==> src/rtl/app_div_pkg.sv <==
// Shared types and constants for the iterative 16/8 approximate divider.
// approx_lvl() gives the number of low row cells that run approximate in a given iteration.
package app_div_pkg;

    localparam int DIVIDEND_W = 16;
    localparam int DIVISOR_W  = 8;
    localparam int ITER_N     = 8;
    localparam int ITER_W     = 3;

    typedef enum logic [1:0] {
        IDLE = 2'd0,
        RUN  = 2'd1,
        DONE = 2'd2
    } state_t;

    // Iteration k uses k approximate LSB cells, capped at approx_max.
    // An exact transaction always uses zero.
    function automatic logic [ITER_W-1:0] approx_lvl(input logic [ITER_W-1:0] iter,
                                                     input logic              app_en,
                                                     input int unsigned       approx_max);
        logic [ITER_W-1:0] cap;
        cap = approx_max[ITER_W-1:0];
        if (!app_en) begin
            return '0;
        end
        if (iter < cap) begin
            return iter;
        end
        return cap;
    endfunction

endpackage

==> src/rtl/app_div_seq_ctrl_if.sv <==
// Operand/result handshake bundle for the iterative divider.
// master = producer/consumer side, slave = divider side.
interface app_div_seq_ctrl_if;
    import app_div_pkg::*;

    logic                  in_valid;
    logic                  in_ready;
    logic [DIVIDEND_W-1:0] x;
    logic [DIVISOR_W-1:0]  y;
    logic                  app_en;
    logic                  out_valid;
    logic                  out_ready;
    logic [DIVISOR_W-1:0]  q;
    logic [DIVISOR_W-1:0]  r;
    logic                  dbz;

    modport master (
        output in_valid, x, y, app_en, out_ready,
        input  in_ready, out_valid, q, r, dbz
    );

    modport slave (
        input  in_valid, x, y, app_en, out_ready,
        output in_ready, out_valid, q, r, dbz
    );

endinterface

==> src/rtl/app_div_row.sv <==
// One restoring-division row: 8 subtract/mux cells with a ripple borrow.
// Cells below lvl use the cheaper approximate equations, the rest are exact.
// The borrow chain is resolved first because every cell's remainder mux
// depends on the row-level quotient bit qs.
module app_div_row
    import app_div_pkg::*;
(
    input  logic [DIVISOR_W:0]   win,
    input  logic [DIVISOR_W-1:0] y,
    input  logic                 bin,
    input  logic [ITER_W-1:0]    lvl,
    output logic                 qs,
    output logic [DIVISOR_W-1:0] rout
);

    logic [DIVISOR_W-1:0] bi_v;
    logic                 bo_top;

    // Borrow ripple, quotient decision, then per-cell remainder select.
    always_comb begin
        logic bc;
        logic a;
        logic b;
        logic apx;
        bi_v   = '0;
        bo_top = 1'b0;
        qs     = 1'b0;
        rout   = '0;
        bc     = bin;
        for (int i = 0; i < DIVISOR_W; i++) begin
            a       = win[i];
            b       = y[i];
            apx     = (i < int'(lvl));
            bi_v[i] = bc;
            if (apx) begin
                bc = bc & (b | ~a);
            end else begin
                bc = (~a & bc) | (~a & b) | (b & bc);
            end
        end
        bo_top = bc;
        qs     = ~bo_top | win[DIVISOR_W];
        for (int i = 0; i < DIVISOR_W; i++) begin
            a   = win[i];
            b   = y[i];
            apx = (i < int'(lvl));
            if (apx) begin
                rout[i] = a | (qs & (b ^ bi_v[i]));
            end else begin
                rout[i] = qs ? (a ^ b ^ bi_v[i]) : a;
            end
        end
    end

endmodule

==> src/rtl/app_div_seq_ctrl.sv <==
// Sequencer for the iterative 16/8 approximate divider: one shared row
// evaluated over 8 cycles, operand/result handshake through app_div_seq_ctrl_if.
// Optional feature macro: DIV_ZERO_CHK_EN (short-circuits y==0 to q=FF, r=x[7:0], dbz=1).
//
// state | meaning
// ------+-----------------------------------------------------------
// IDLE  | in_ready high, waiting for operands
// RUN   | one row per cycle, iter 0..7, quotient MSB first
// DONE  | result held; out_valid rises one cycle after entry, waits for out_ready
module app_div_seq_ctrl
    import app_div_pkg::*;
#(
    parameter int unsigned APPROX_MAX = 7
)
(
    input  logic               clk,
    input  logic               rst_n,
    app_div_seq_ctrl_if.slave  bus
);

    state_t               state;
    logic [ITER_W-1:0]    iter;
    logic [DIVISOR_W:0]   win;
    logic [6:0]           x_sh;
    logic [DIVISOR_W-1:0] y_r;
    logic                 app_r;
    logic [DIVISOR_W-1:0] q_r;
    logic [DIVISOR_W-1:0] r_r;
    logic                 in_ready_r;
    logic                 out_valid_r;

    logic [ITER_W-1:0]    lvl;
    logic                 qs;
    logic [DIVISOR_W-1:0] rout;

    assign lvl = approx_lvl(iter, app_r, APPROX_MAX);

    app_div_row u_row (
        .win  (win),
        .y    (y_r),
        .bin  (1'b0),
        .lvl  (lvl),
        .qs   (qs),
        .rout (rout)
    );

`ifdef DIV_ZERO_CHK_EN
    logic dbz_r;
`endif

    // Controller FSM with iteration counter, datapath registers and handshake outputs.
    always_ff @(posedge clk or negedge rst_n) begin
        if (!rst_n) begin
            state       <= IDLE;
            iter        <= '0;
            win         <= '0;
            x_sh        <= '0;
            y_r         <= '0;
            app_r       <= 1'b0;
            q_r         <= '0;
            r_r         <= '0;
            in_ready_r  <= 1'b1;
            out_valid_r <= 1'b0;
`ifdef DIV_ZERO_CHK_EN
            dbz_r       <= 1'b0;
`endif
        end else begin
            case (state)
                IDLE: begin
                    if (bus.in_valid) begin
                        y_r        <= bus.y;
                        app_r      <= bus.app_en;
                        win        <= bus.x[DIVIDEND_W-1:7];
                        x_sh       <= bus.x[6:0];
                        q_r        <= '0;
                        iter       <= '0;
                        in_ready_r <= 1'b0;
`ifdef DIV_ZERO_CHK_EN
                        if (bus.y == '0) begin
                            q_r   <= '1;
                            r_r   <= bus.x[DIVISOR_W-1:0];
                            dbz_r <= 1'b1;
                            state <= DONE;
                        end else begin
                            dbz_r <= 1'b0;
                            state <= RUN;
                        end
`else
                        state <= RUN;
`endif
                    end
                end
                RUN: begin
                    q_r[ITER_W'(ITER_N - 1) - iter] <= qs;
                    if (iter == ITER_W'(ITER_N - 1)) begin
                        r_r   <= rout;
                        state <= DONE;
                    end else begin
                        win  <= {rout, x_sh[6]};
                        x_sh <= {x_sh[5:0], 1'b0};
                        iter <= iter + 1'b1;
                    end
                end
                DONE: begin
                    if (!out_valid_r) begin
                        out_valid_r <= 1'b1;
                    end else if (bus.out_ready) begin
                        out_valid_r <= 1'b0;
                        in_ready_r  <= 1'b1;
                        state       <= IDLE;
                    end
                end
                default: begin
                    state <= IDLE;
                end
            endcase
        end
    end

    assign bus.in_ready  = in_ready_r;
    assign bus.out_valid = out_valid_r;
    assign bus.q         = q_r;
    assign bus.r         = r_r;
`ifdef DIV_ZERO_CHK_EN
    assign bus.dbz       = dbz_r;
`else
    assign bus.dbz       = 1'b0;
`endif

endmodule

==> src/flat_wrapper.sv <==
// flat-port wrapper written by rule: the top's interface ports become plain ports
module app_div_seq_ctrl_flat import app_div_pkg::*;
#(
    parameter int unsigned APPROX_MAX = 7
)
  (clk, rst_n, bus_in_valid, bus_x, bus_y, bus_app_en, bus_out_ready, bus_in_ready, bus_out_valid, bus_q, bus_r, bus_dbz);
  app_div_seq_ctrl_if bus_i ();
  input  logic clk;
  input  logic rst_n;
  input wire logic [$bits(bus_i.in_valid)-1:0] bus_in_valid;
  input wire logic [$bits(bus_i.x)-1:0] bus_x;
  input wire logic [$bits(bus_i.y)-1:0] bus_y;
  input wire logic [$bits(bus_i.app_en)-1:0] bus_app_en;
  input wire logic [$bits(bus_i.out_ready)-1:0] bus_out_ready;
  output wire logic [$bits(bus_i.in_ready)-1:0] bus_in_ready;
  output wire logic [$bits(bus_i.out_valid)-1:0] bus_out_valid;
  output wire logic [$bits(bus_i.q)-1:0] bus_q;
  output wire logic [$bits(bus_i.r)-1:0] bus_r;
  output wire logic [$bits(bus_i.dbz)-1:0] bus_dbz;
  assign bus_i.in_valid = bus_in_valid;
  assign bus_i.x = bus_x;
  assign bus_i.y = bus_y;
  assign bus_i.app_en = bus_app_en;
  assign bus_i.out_ready = bus_out_ready;
  assign bus_in_ready = bus_i.in_ready;
  assign bus_out_valid = bus_i.out_valid;
  assign bus_q = bus_i.q;
  assign bus_r = bus_i.r;
  assign bus_dbz = bus_i.dbz;
  app_div_seq_ctrl #(.APPROX_MAX(APPROX_MAX)) u_core (.clk(clk), .rst_n(rst_n), .bus(bus_i));
endmodule
==> config.mk <==
export PLATFORM = ihp-sg13g2
export DESIGN_NAME = app_div_seq_ctrl_flat
export DESIGN_NICKNAME = d
export VERILOG_FILES = /design/src/rtl/app_div_pkg.sv /design/src/rtl/app_div_seq_ctrl_if.sv /design/src/rtl/app_div_row.sv /design/src/rtl/app_div_seq_ctrl.sv /design/src/flat_wrapper.sv
export SDC_FILE = /design/constraint.sdc
export NUM_CORES = 1
export LEC_CHECK = 0
export BUFFER_PORTS_ARGS = -buffer_cell sg13g2_buf_2
export CORE_MARGIN = 18
export CORE_UTILIZATION = 52
export CTS_CLUSTER_DIAMETER = 50
export DETAILED_ROUTE_END_ITERATION = 10
export GPL_TIMING_DRIVEN = 0
export HOLD_SLACK_MARGIN = 0.03
export PLACE_DENSITY = 0.83
export SYNTH_ARGS = -nofsm -noshare
export SYNTH_HDL_FRONTEND = slang
export SYNTH_SLANG_ARGS = --single-unit
==> constraint.sdc <==
create_clock -name clk -period 1.5 [get_ports clk]
set_input_delay 0.15 -clock clk [delete_from_list [all_inputs] [get_ports clk]]
set_output_delay 0.15 -clock clk [all_outputs]
set_load 0.05 [all_outputs]
==> results of run 1 <==
-- Yosys cell counts, drive strengths merged --
cell / instances
dfrbpq: 48
nand2: 33
o21ai: 30
a21oi: 25
mux2: 21
buf: 19
nand3: 18
inv: 17
nor2b: 17
and2: 12
nor2: 12
a21o: 11
a221oi: 7
and3: 7
nand2b: 7
a22oi: 6
xnor2: 5
nand4: 4
nor3: 3
or2: 2
and4: 1
nand3b: 1
nor4: 1
tielo: 1
xor2: 1
-- report_power, final --
part           internal (W)  total [W]  switching [W]
registers           0.00255    0.00286       0.000306
logic               0.00211    0.00426        0.00215
clock network      0.000273   0.000553       0.000280
-- final cells by class --
| cell class | instances | share of cell area [%] |
|---|---|---|
| multi-input combinational | 224 | 38.1 |
| buffer | 17 | 3.34 |
| clock buffer | 16 | 2.91 |
| inverter | 17 | 1.48 |
| sequential | 48 | 37.7 |
| timing repair buffer | 99 | 16.4 |
| tie | 1 | 0.116 |
-- cell usage in the layout (no fill, tap or decap), drive strengths merged, types with 6 or more instances in the layout --
master / n
dfrbpq: 48
inv: 17
and3: 7
nand2b: 7
a21oi: 25
nand2: 33
nor2b: 17
a21o: 11
and2: 12
a22oi: 6
o21ai: 30
mux2: 21
nand3: 18
a221oi: 7
buf: 132
nor2: 12
-- cell families (layout without fill, tap and decap cells) --
| kind of cell | count (synthesis) | in the layout | share of synthesized area [%] |
|---|---|---|---|
| AO/OA/AOI/OAI | 79 | 79 | 16.2 |
| XOR/XNOR | 6 | 6 | 1.74 |
| buffers and inverters | 36 | 149 | 6.41 |
| flip-flops | 48 | 48 | 46.9 |
| multiplexers | 21 | 21 | 7.89 |
| other | 1 | 1 | 0.145 |
| AND/OR/NAND/NOR | 118 | 118 | 20.7 |
-- layer usage --
metal	vias to the layer above	global-route usage, %	part of all wire, %
Metal4	4	0.131	7.0
Metal1	1338	-	-
Metal2	1162	22.3	51
Metal5	-	0	0.49
Metal3	127	13.0	41
-- sequential cells by signal, summed over array words and instances (netlist names) --
name                  cells
u_core.state              2
u_core.bus.in_ready       1
u_core.x_sh               7
u_core.iter               3
u_core.bus.out_valid      1
u_core.app_r              1
u_core.bus.q              8
u_core.bus.r              8
u_core.win                9
u_core.y_r                8
-- path summary, 6_finish.rpt --
| path | startpoint | endpoint | slack (ns) | depth (start not counted) |
|---|---|---|---|---|
| min reg2reg | u_core.bus.r[6] | u_core.bus.r[6] | 0.28 | 2 |
| max reg2reg | u_core.iter[1] | u_core.bus.r[4] | -0.51 | 15 |
| min in group asynchronous | rst_n | u_core.y_r[2] | 0.36 | 3 |
| max in group asynchronous | rst_n | u_core.bus.q[3] | 0.76 | 4 |
| min | bus_y[2] | u_core.y_r[2] | 0.07 | 3 |
| max | u_core.iter[1] | u_core.bus.r[4] | -0.51 | 15 |
-- through the flow --
stage	total power [W]	worst slack, ns	hold WS (ns)	cells
after floorplan	0.00526	-0.186	0.246	309
after global placement	0.00592	-0.478	0.271	355
after detailed placement	0.00615	-1.03	0.277	378
after CTS	0.00729	-0.479	0.0589	413
after global routing	0.00811	-0.655	0.0460	422
final	0.00767	-0.513	0.0722	422
-- worst min-delay path, stage by stage --
cell and delay [ns]:
buf_2 0.06, nand2_1 0.03, o21ai_1 0.04
-- timing repair --
action / in CTS / in global routing
resized for setup: 29 / 13
endpoints found under the setup margin: 32 / 36
hold endpoints to repair: 0 / 0
cloned: 0 / 0
setup buffers: 29 / 12
pin swaps: 13 / 15
==> summary.md, run 1 <==
| Metric | Value |
|---|---|
| Iteration count of the initial detailed-routing pass | `4` |
| Num rows | `25` |
| FMAX | `0.497 GHz` |
| Worst path required time | `around 1.6 ns` |
| Fin. max-slew vios | `0` |
| Outcome | `finished, violations left` |
| Crit-path cells | `buf_8, buf_16, or2_2, a22oi_1, nand3b_1, buf_1, a221oi_1, a21o_2, a22oi_1, buf_4, buf_8, buf_16, nand4_1, nand4_1, o21ai_1` |
| CP Max Fanout | `5` |
| Worst slew margin | `~90%` |
| Crit Path Class | `reg -> reg` |
| Sequential area share after synthesis | `46.9%` |
| Final ANT Viol Nets | `0` |
| Worst setup EP type | `flip-flop` |
| Flops & latches, synth | `48` |
| Storage element area | `2360 µm²` |
| Clock Skews | `a little under 0.006 ns` |
| Die height | `about 130 µm` |
| Vias post-DR | `around 2600` |
| Remaining global-route overflow | `0` |
| Gpl congestion | `0.489` |
| Synth Instances | `roughly 300` |
| Dpl hpwl | `8120 µm` |
| Vias per Instance | `about 6.2` |
| Post-Syn Area | `about 5000 µm²` |
| H-tree depth | `3` |
| Setup_tns | `-11.03 ns` |
| Clock latency on the worst-skew pair | `roughly 0.24 ns` |
| Clock buffer count from CTS | `9` |
| CP top delay family | `compound AO/OA/AOI/OAI gates` |
| Min-Delay Path Class | `in -> reg` |
| Count of final setup violators | `24` |
| Final instance area | `between 6000 and 7000 µm²` |
| RSZ-0062 raised after global routing | `yes` |
| Root buf cell | `buf_4` |
| DRT iter0 DRCs | `~150` |
| Setup crit start kind | `flip-flop` |
| Initial antenna violation count | `0` |
| Worst Path Buf+Inv | `6` |
| Multi-input combinational cell area | `~2400 µm²` |
| Distinct cells, synth | `31` |
| Cell Pwr Density | `between 1000 and 1500 nW/µm²` |
| IO Count | `48` |
| Pins over their fanout limit | `0` |
| Die Wd | `approximately 130 µm` |
| Max Cap Viol | `0` |
| Port buffer count | `46` |
| Tot GR Track Use | `~8.6%` |
| Leading area contributor after synthesis | `dfrbpq_1` |
| Util after Layout | `approximately 67%` |
| Metal3 WL post-DR | `between 4000 and 5000 µm` |
| Nets | `roughly 450` |
| Max VDD drop | `between 0.009 and 0.01 V` |
| CTS tree | `done` |
| Yosys top cell area share | `approximately 47%` |
| Routed length per placed instance | `about 26 µm` |
| Top cells by area, synth | `dfrbpq_1 (47%), o21ai_1 (5.4%), nand2_1 (4.8%)` |
| Pleak | `232 nW` |
| Fin. Hold Viols | `0` |
| Yosys warns | `1` |
| Slew @ Worst Pin | `between 0.2 and 0.3 ns` |
| Initial Utilization | `around 54%` |
| Worst-path clk slew | `around 0.05 ns` |
| Share of cells above drive strength 1 | `23.9%` |
| CTS Buffer Depth | `2` |
| Clock sinks | `48` |
| # hold bufs at CTS | `0` |
| First-pass GRT wire length | `between 15000 and 20000 µm` |
| Crit path DAT | `2.12 ns` |
| DRC viols | `0` |
| Min cycle time layout | `between 2 and 2.5 ns` |
| Area delta synth->final | `24.6%` |
| Fill cells | `449` |
| Final antenna diode count | `0` |
| Area of placed instances | `roughly 5600 µm²` |
| Area of the die | `about 18000 µm²` |
| Avg Inst Size Synth | `around 16 µm²` |
| Critical path's slowest cell | `dfrbpq_2` |
| Syn nets | `338` |
| Metal4 wire len | `785 µm` |
| Max incr delay on CP | `0.20 ns` |
| TAP cells | `0` |
| Tcrit/Tclk final | `134%` |
| Largest net degree at the start of global routing | `9` |
| Metal2 Wirelength | `5690 µm` |
| Core box area | `slightly above 9000 µm²` |
| Setup ws final | `-0.513 ns` |
| Vias in the first global route | `approximately 2600` |
| Drt total wl | `between 10000 and 15000 µm` |
| Failing checks | `setup timing` |
Note: power is estimated with default switching activity, not from simulation.
==> run 2, diff against run 1 <==
--- a/config.mk
+++ b/config.mk
@@ -6,7 +6,7 @@
 export NUM_CORES = 1
 export LEC_CHECK = 0
 export BUFFER_PORTS_ARGS = -buffer_cell sg13g2_buf_2
-export CORE_MARGIN = 18
+export CORE_MARGIN = 20
 export CORE_UTILIZATION = 52
 export CTS_CLUSTER_DIAMETER = 50
 export DETAILED_ROUTE_END_ITERATION = 10
==> summary.md, run 2 (same netlist as run 1, synthesis figures left out) <==
| Metric | Value |
|---|---|
| Nets | `447` |
| Crit Path Class | `reg -> reg` |
| Largest net degree at the start of global routing | `9` |
| Final non-filler cell total | `~420` |
| Pleak | `about 230 nW` |
| Max Cap Viol | `0` |
| FMAX | `between 0.4 and 0.5 GHz` |
| Vias post-DR | `about 2700` |
| Die height | `roughly 140 µm` |
| Worst-path clk slew | `approximately 0.050 ns` |
| Most flop-heavy register | `u_core.win` |
| Max reg flops | `9` |
| Worst slew margin | `between 80% and 90%` |
| Iteration count of the initial detailed-routing pass | `4` |
| Max incr delay on CP | `approximately 0.2 ns` |
| Core box area | `~9300 µm²` |
| GRT Metal2 Usage | `a little under a fifth` |
| CTS Buffer Depth | `2` |
| Dpl hpwl | `between 8000 and 9000 µm` |
| Final ANT Viol Nets | `0` |
| Tot GR Track Use | `around 8%` |
| Count of final setup violators | `24` |
| Die Wd | `138 µm` |
| Crit path DAT | `roughly 2.1 ns` |
| Routed length per placed instance | `around 27 µm` |
| Vias in the first global route | `2634` |
| Cell Pwr Density | `approximately 1300 nW/µm²` |
| Power, Total | `~0.0079 W` |
| Setup crit start kind | `flip-flop` |
| TAP cells | `0` |
| First-pass GRT wire length | `~17000 µm` |
| DRC viols | `0` |
| Clock latency on the worst-skew pair | `roughly 0.24 ns` |
| Final antenna diode count | `0` |
| Worst hold margin | `between 0.07 and 0.08 ns` |
| Vias per Instance | `roughly 6.4` |
| Global Route Metal3 Usage | `12.6%` |
| CTS tree | `done` |
| Failing checks | `setup timing` |
| Most used cell along the critical path | `buf_16` |
| Clock buffer count from CTS | `9` |
| Clock Skews | `0.00576 ns` |
| IO Count | `48` |
| Initial antenna violation count | `0` |
| Metal4 Use GR | `less than 1%` |
| Port buffer count | `between 40 and 50` |
| Slew @ Worst Pin | `0.285 ns` |
| Critical path's slowest cell | `dfrbpq_2` |
| Gpl congestion | `around 0.51` |
| Setup ws final | `-0.506 ns` |
| Area delta synth->final | `24.9%` |
| CP Max Fanout | `7` |
| Min cycle time layout | `about 2.0 ns` |
| Fin. max-slew vios | `0` |
| Num rows | `25` |
| Pins over their fanout limit | `0` |
| Area of the die | `around 19000 µm²` |
| Share of cells above drive strength 1 | `roughly a quarter` |
| Drt total wl | `approximately 11000 µm` |
| Min-Delay Path Class | `in -> reg` |
| Most used routing layer in global routing | `Metal2` |
| Placed Cells | `around 380` |
| Outcome | `finished, violations left` |
| Most frequent cells in the layout | `buf_2 (57), buf_1 (54), dfrbpq_1 (45)` |
| Worst Path Buf+Inv | `8` |
| Clock sinks | `48` |
| Remaining global-route overflow | `0` |
| Commonest non-fill, non-tap cell in the layout | `buf_2` |
| Util after Layout | `about two thirds` |
| Worst path required time | `around 1.6 ns` |
| DRT iter0 DRCs | `157` |
| # hold bufs at CTS | `0` |
| CP top delay family | `buffers and inverters` |
| Crit-path cells | `buf_8, buf_16, a21o_1, a221oi_1, nand3b_1, buf_1, a221oi_1, a21o_2, a22oi_1, buf_4, buf_8, buf_16, buf_1, buf_16, mux2_2` |
| Max VDD drop | `between 0.015 and 0.02 V` |
| Fin. Hold Viols | `0` |
| Worst setup EP type | `flip-flop` |
| Tcrit/Tclk final | `134%` |
| Root buf cell | `buf_4` |
| H-tree depth | `3` |
| Initial Utilization | `between 50 and 60%` |
| RSZ-0062 raised after global routing | `yes` |
-- run 2: final cells by class --
cell class,instances,area [µm²]
fillers,442,2990
multi-input cells,224,2380
flip-flops and latches,48,2360
repair buffers,100,1030
plain buffers,17,210
clock buffers,16,181
inverters,17,92.5
tie cells,1,7.26
-- run 2: worst reg2reg max path, stage delays in order, from the launching register on --
cell and delay [ns]:
dfrbpq_2 0.20, buf_8 0.08, buf_16 0.07, a21o_1 0.12, a221oi_1 0.14, nand3b_1 0.19
buf_1 0.11, a221oi_1 0.18, a21o_2 0.14, a22oi_1 0.09, buf_4 0.12, buf_8 0.08
buf_16 0.07, buf_1 0.10, buf_16 0.10, mux2_2 0.13
-- run 2: metal layers --
layer,wire length [µm],share of wire (%)
Metal2,5850,51
Metal3,4830,42
Metal4,767,6.7
Metal5,35,0.30
-- run 2: final timing paths --
path	startpoint	to	slack, ns	depth (start not counted)
hold reg to reg	u_core.x_sh[5]	u_core.x_sh[5]	0.29	2
min in group asynchronous	rst_n	u_core.iter[2]	0.30	2
max in group asynchronous	rst_n	u_core.bus.r[4]	0.88	3
setup reg to reg	u_core.iter[0]	u_core.bus.q[1]	-0.51	15
hold / removal	bus_y[1]	u_core.y_r[1]	0.07	3
setup / recovery	u_core.iter[0]	u_core.bus.q[1]	-0.51	15
-- run 2: stage by stage --
stage | area [µm²] | setup TNS [ns] | setup slack [ns]
floorplan | 5020 | -2.08 | -0.186
global placement | 5440 | -7.40 | -0.491
detailed placement | 5600 | -17.87 | -1.07
CTS | 6080 | -9.64 | -0.456
global route | 6260 | -13.91 | -0.645
finish | 6260 | -11.16 | -0.506
-- run 2: repair_timing --
action,CTS,global route
pin swaps,12,13
setup buffers,33,14
resized for setup,22,26
hold endpoints to repair,0,0
setup endpoints to repair,32,36
-- run 2: where the power goes --
group / internal (W) / switching (W)
logic: 0.00223 / 0.00222
clock network: 0.000273 / 0.000289
registers: 0.00255 / 0.000312
total: 0.00506 / 0.00282
==> run 3, diff against run 2 <==
--- a/config.mk
+++ b/config.mk
@@ -7,12 +7,12 @@
 export LEC_CHECK = 0
 export BUFFER_PORTS_ARGS = -buffer_cell sg13g2_buf_2
 export CORE_MARGIN = 20
-export CORE_UTILIZATION = 52
+export CORE_UTILIZATION = 40
 export CTS_CLUSTER_DIAMETER = 50
 export DETAILED_ROUTE_END_ITERATION = 10
 export GPL_TIMING_DRIVEN = 0
 export HOLD_SLACK_MARGIN = 0.03
-export PLACE_DENSITY = 0.83
+export PLACE_DENSITY = 0.68
 export SYNTH_ARGS = -nofsm -noshare
 export SYNTH_HDL_FRONTEND = slang
 export SYNTH_SLANG_ARGS = --single-unit
==> summary.md, run 3 (same netlist as run 1, synthesis figures left out) <==
| Metric | Value |
|---|---|
| R2R setup slack | `-0.48 ns` |
| Min cycle time layout | `around 2 ns` |
| Initial antenna violation count | `0` |
| Gpl congestion | `0.506` |
| FF-to-FF Start | `u_core.iter[0]` |
| Most frequent cells in the layout | `buf_2 (56), buf_1 (45), dfrbpq_1 (45)` |
| Remaining global-route overflow | `0` |
| Net Sw Power | `around 0.0026 W` |
| Pins over their fanout limit | `0` |
| Util after Layout | `51.6%` |
| Dpl hpwl | `roughly 8400 µm` |
| Outcome | `finished, violations left` |
| Vias per Instance | `roughly 6.2` |
| Setup ws final | `-0.479 ns` |
| FMAX | `0.505 GHz` |
| Failing checks | `setup timing` |
| Largest net degree at the start of global routing | `9` |
| Placed Cells | `~380` |
| First-pass GRT wire length | `roughly 17000 µm` |
| CTS tree | `done` |
| Root buf cell | `buf_4` |
| Tot GR Track Use | `approximately 6.5%` |
| DRC viols | `0` |
| Vias in the first global route | `roughly 2500` |
| TAP cells | `0` |
| Routed length per placed instance | `27.2 µm` |
| Cell Pwr Density | `between 1000 and 1500 nW/µm²` |
| Crit path launch | `u_core.iter[0]` |
| Most flop-heavy register | `u_core.win` |
| RSZ-0062 raised after global routing | `yes` |
| Crit path DAT | `2.09 ns` |
| Worst-path clk slew | `about 0.05 ns` |
| Worst r2r path cells | `15` |
| Internal power | `0.00469 W` |
| Worst setup EP type | `flip-flop` |
| Worst slew margin | `about 90%` |
| CTS Buffer Depth | `2` |
| Global Route Metal3 Usage | `10.5%` |
| Vias post-DR | `about 2500` |
| Power share of the combinational group | `a little over half` |
| Iteration count of the initial detailed-routing pass | `4` |
| Worst path required time | `~1.6 ns` |
| Port buffer count | `46` |
| Slew @ Worst Pin | `0.262 ns` |
| Die height | `~150 µm` |
| Area delta synth->final | `21.4%` |
| Metal4 wire len | `about 350 µm` |
| Max Cap Viol | `0` |
| Min-Delay Path Class | `in -> reg` |
| CP Max Fanout | `5` |
| Clock latency on the worst-skew pair | `0.24 ns` |
| Final antenna diode count | `0` |
| Flop pwr share | `39.2%` |
| Metal2 Wirelength | `5740 µm` |
| Switching fraction of total power | `roughly 36%` |
| Metal4 Use GR | `0%` |
| Worst Setup EP | `u_core.win[5]` |
| Crit Reg-Reg Endpoint | `u_core.win[5]` |
| Area of the die | `between 20000 and 25000 µm²` |
| Clock buffer count from CTS | `9` |
| Crit Path Class | `reg -> reg` |
| # hold bufs at CTS | `0` |
| Final non-filler cell total | `between 400 and 500` |
| Clock power frac | `roughly 7.7%` |
| Pleak | `392 nW` |
| Worst hold margin | `about 0.065 ns` |
| H-tree depth | `3` |
| Commonest non-fill, non-tap cell in the layout | `buf_2` |
| Drt total wl | `between 10000 and 15000 µm` |
| Max VDD drop | `around 0.0098 V` |
| Clock Skews | `roughly 0.0075 ns` |
| Die Wd | `between 150 and 200 µm` |
| Final ANT Viol Nets | `0` |
| DRT iter0 DRCs | `141` |
| IO Count | `48` |
| Initial Utilization | `42.5%` |
| Area of placed instances | `around 5600 µm²` |
| Metal3 WL post-DR | `between 5000 and 6000 µm` |
| Fin. Hold Viols | `0` |
| Core box area | `approximately 12000 µm²` |
| Max reg flops | `9` |
| GRT Metal2 Usage | `16.0%` |
| Final instance area | `~6100 µm²` |
| Clock sinks | `48` |
| Setup crit start kind | `flip-flop` |
| Count of final setup violators | `24` |
| Share of cells above drive strength 1 | `about a quarter` |
| Nets | `between 400 and 500` |
| Fin. max-slew vios | `0` |
| Tcrit/Tclk final | `132%` |
| Most used routing layer in global routing | `Metal2` |
| Num rows | `28` |
## run 3: worst min path at each step
stage / startpoint / endpoint / depth (start not counted)
2_1_floorplan: rst_n / u_core.app_r / 0
3_3_place_gp: u_core.x_sh[1] / u_core.x_sh[1] / 2
3_5_place_dp: u_core.x_sh[2] / u_core.x_sh[2] / 2
4_1_cts: bus_y[2] / u_core.y_r[2] / 3
5_1_grt: bus_y[1] / u_core.y_r[1] / 3
6_report: bus_y[2] / u_core.y_r[2] / 3
## run 3: worst max-delay path, stage by stage (launching register included)
cell and delay (ns):
dfrbpq_2 0.19, buf_8 0.08, buf_16 0.07, a21o_1 0.12, a221oi_1 0.13, nand3b_1 0.11, buf_4 0.10, a221oi_1 0.22
a21o_2 0.15, a22oi_1 0.09, buf_4 0.11, buf_8 0.08, buf_16 0.07, nand4_1 0.04, nand4_1 0.17, o21ai_1 0.12
## run 3: metal layers
layer	vias up	share of wire (%)
Metal4	0	3.1
Metal1	1307	-
Metal3	61	46
Metal2	1177	51
Metal5	-	0
## run 3: timing repair
action                     4_1_cts  5_1_grt
setup endpoints to repair       32       36
gates resized for setup         20       15
setup buffers                   12        9
pin swaps                        9       14
## run 3: power by group through the flow
stage	Combinational [W]	Clock, W	Sequential [W]
after detailed placement	0.00327	0	0.00287
after global routing	0.00416	0.000634	0.00291
final	0.00388	0.000565	0.00287
after CTS	0.00364	0.000581	0.00285
after global placement	0.00310	0	0.00285
after floorplan	0.00218	0	0.00308
## run 3: through the flow
| stage | power, W | setup TNS (ns) | worst slack [ns] |
|---|---|---|---|
| after floorplan | 0.00526 | -2.08 | -0.186 |
| final | 0.00731 | -9.42 | -0.479 |
| after global placement | 0.00595 | -7.88 | -0.506 |
| after global routing | 0.00770 | -12.04 | -0.622 |
| after detailed placement | 0.00614 | -17.73 | -1.02 |
| after CTS | 0.00707 | -9.27 | -0.480 |
## run 3: final cells by class
cell class	instances	area (µm²)
Buffer	17	209
Multi-Input combinational cell	224	2360
Inverter	17	92.5
Clock buffer	16	181
Fill cell	680	5700
Sequential cell	48	2360
Timing Repair Buffer	88	873
Tie cell	1	7.26
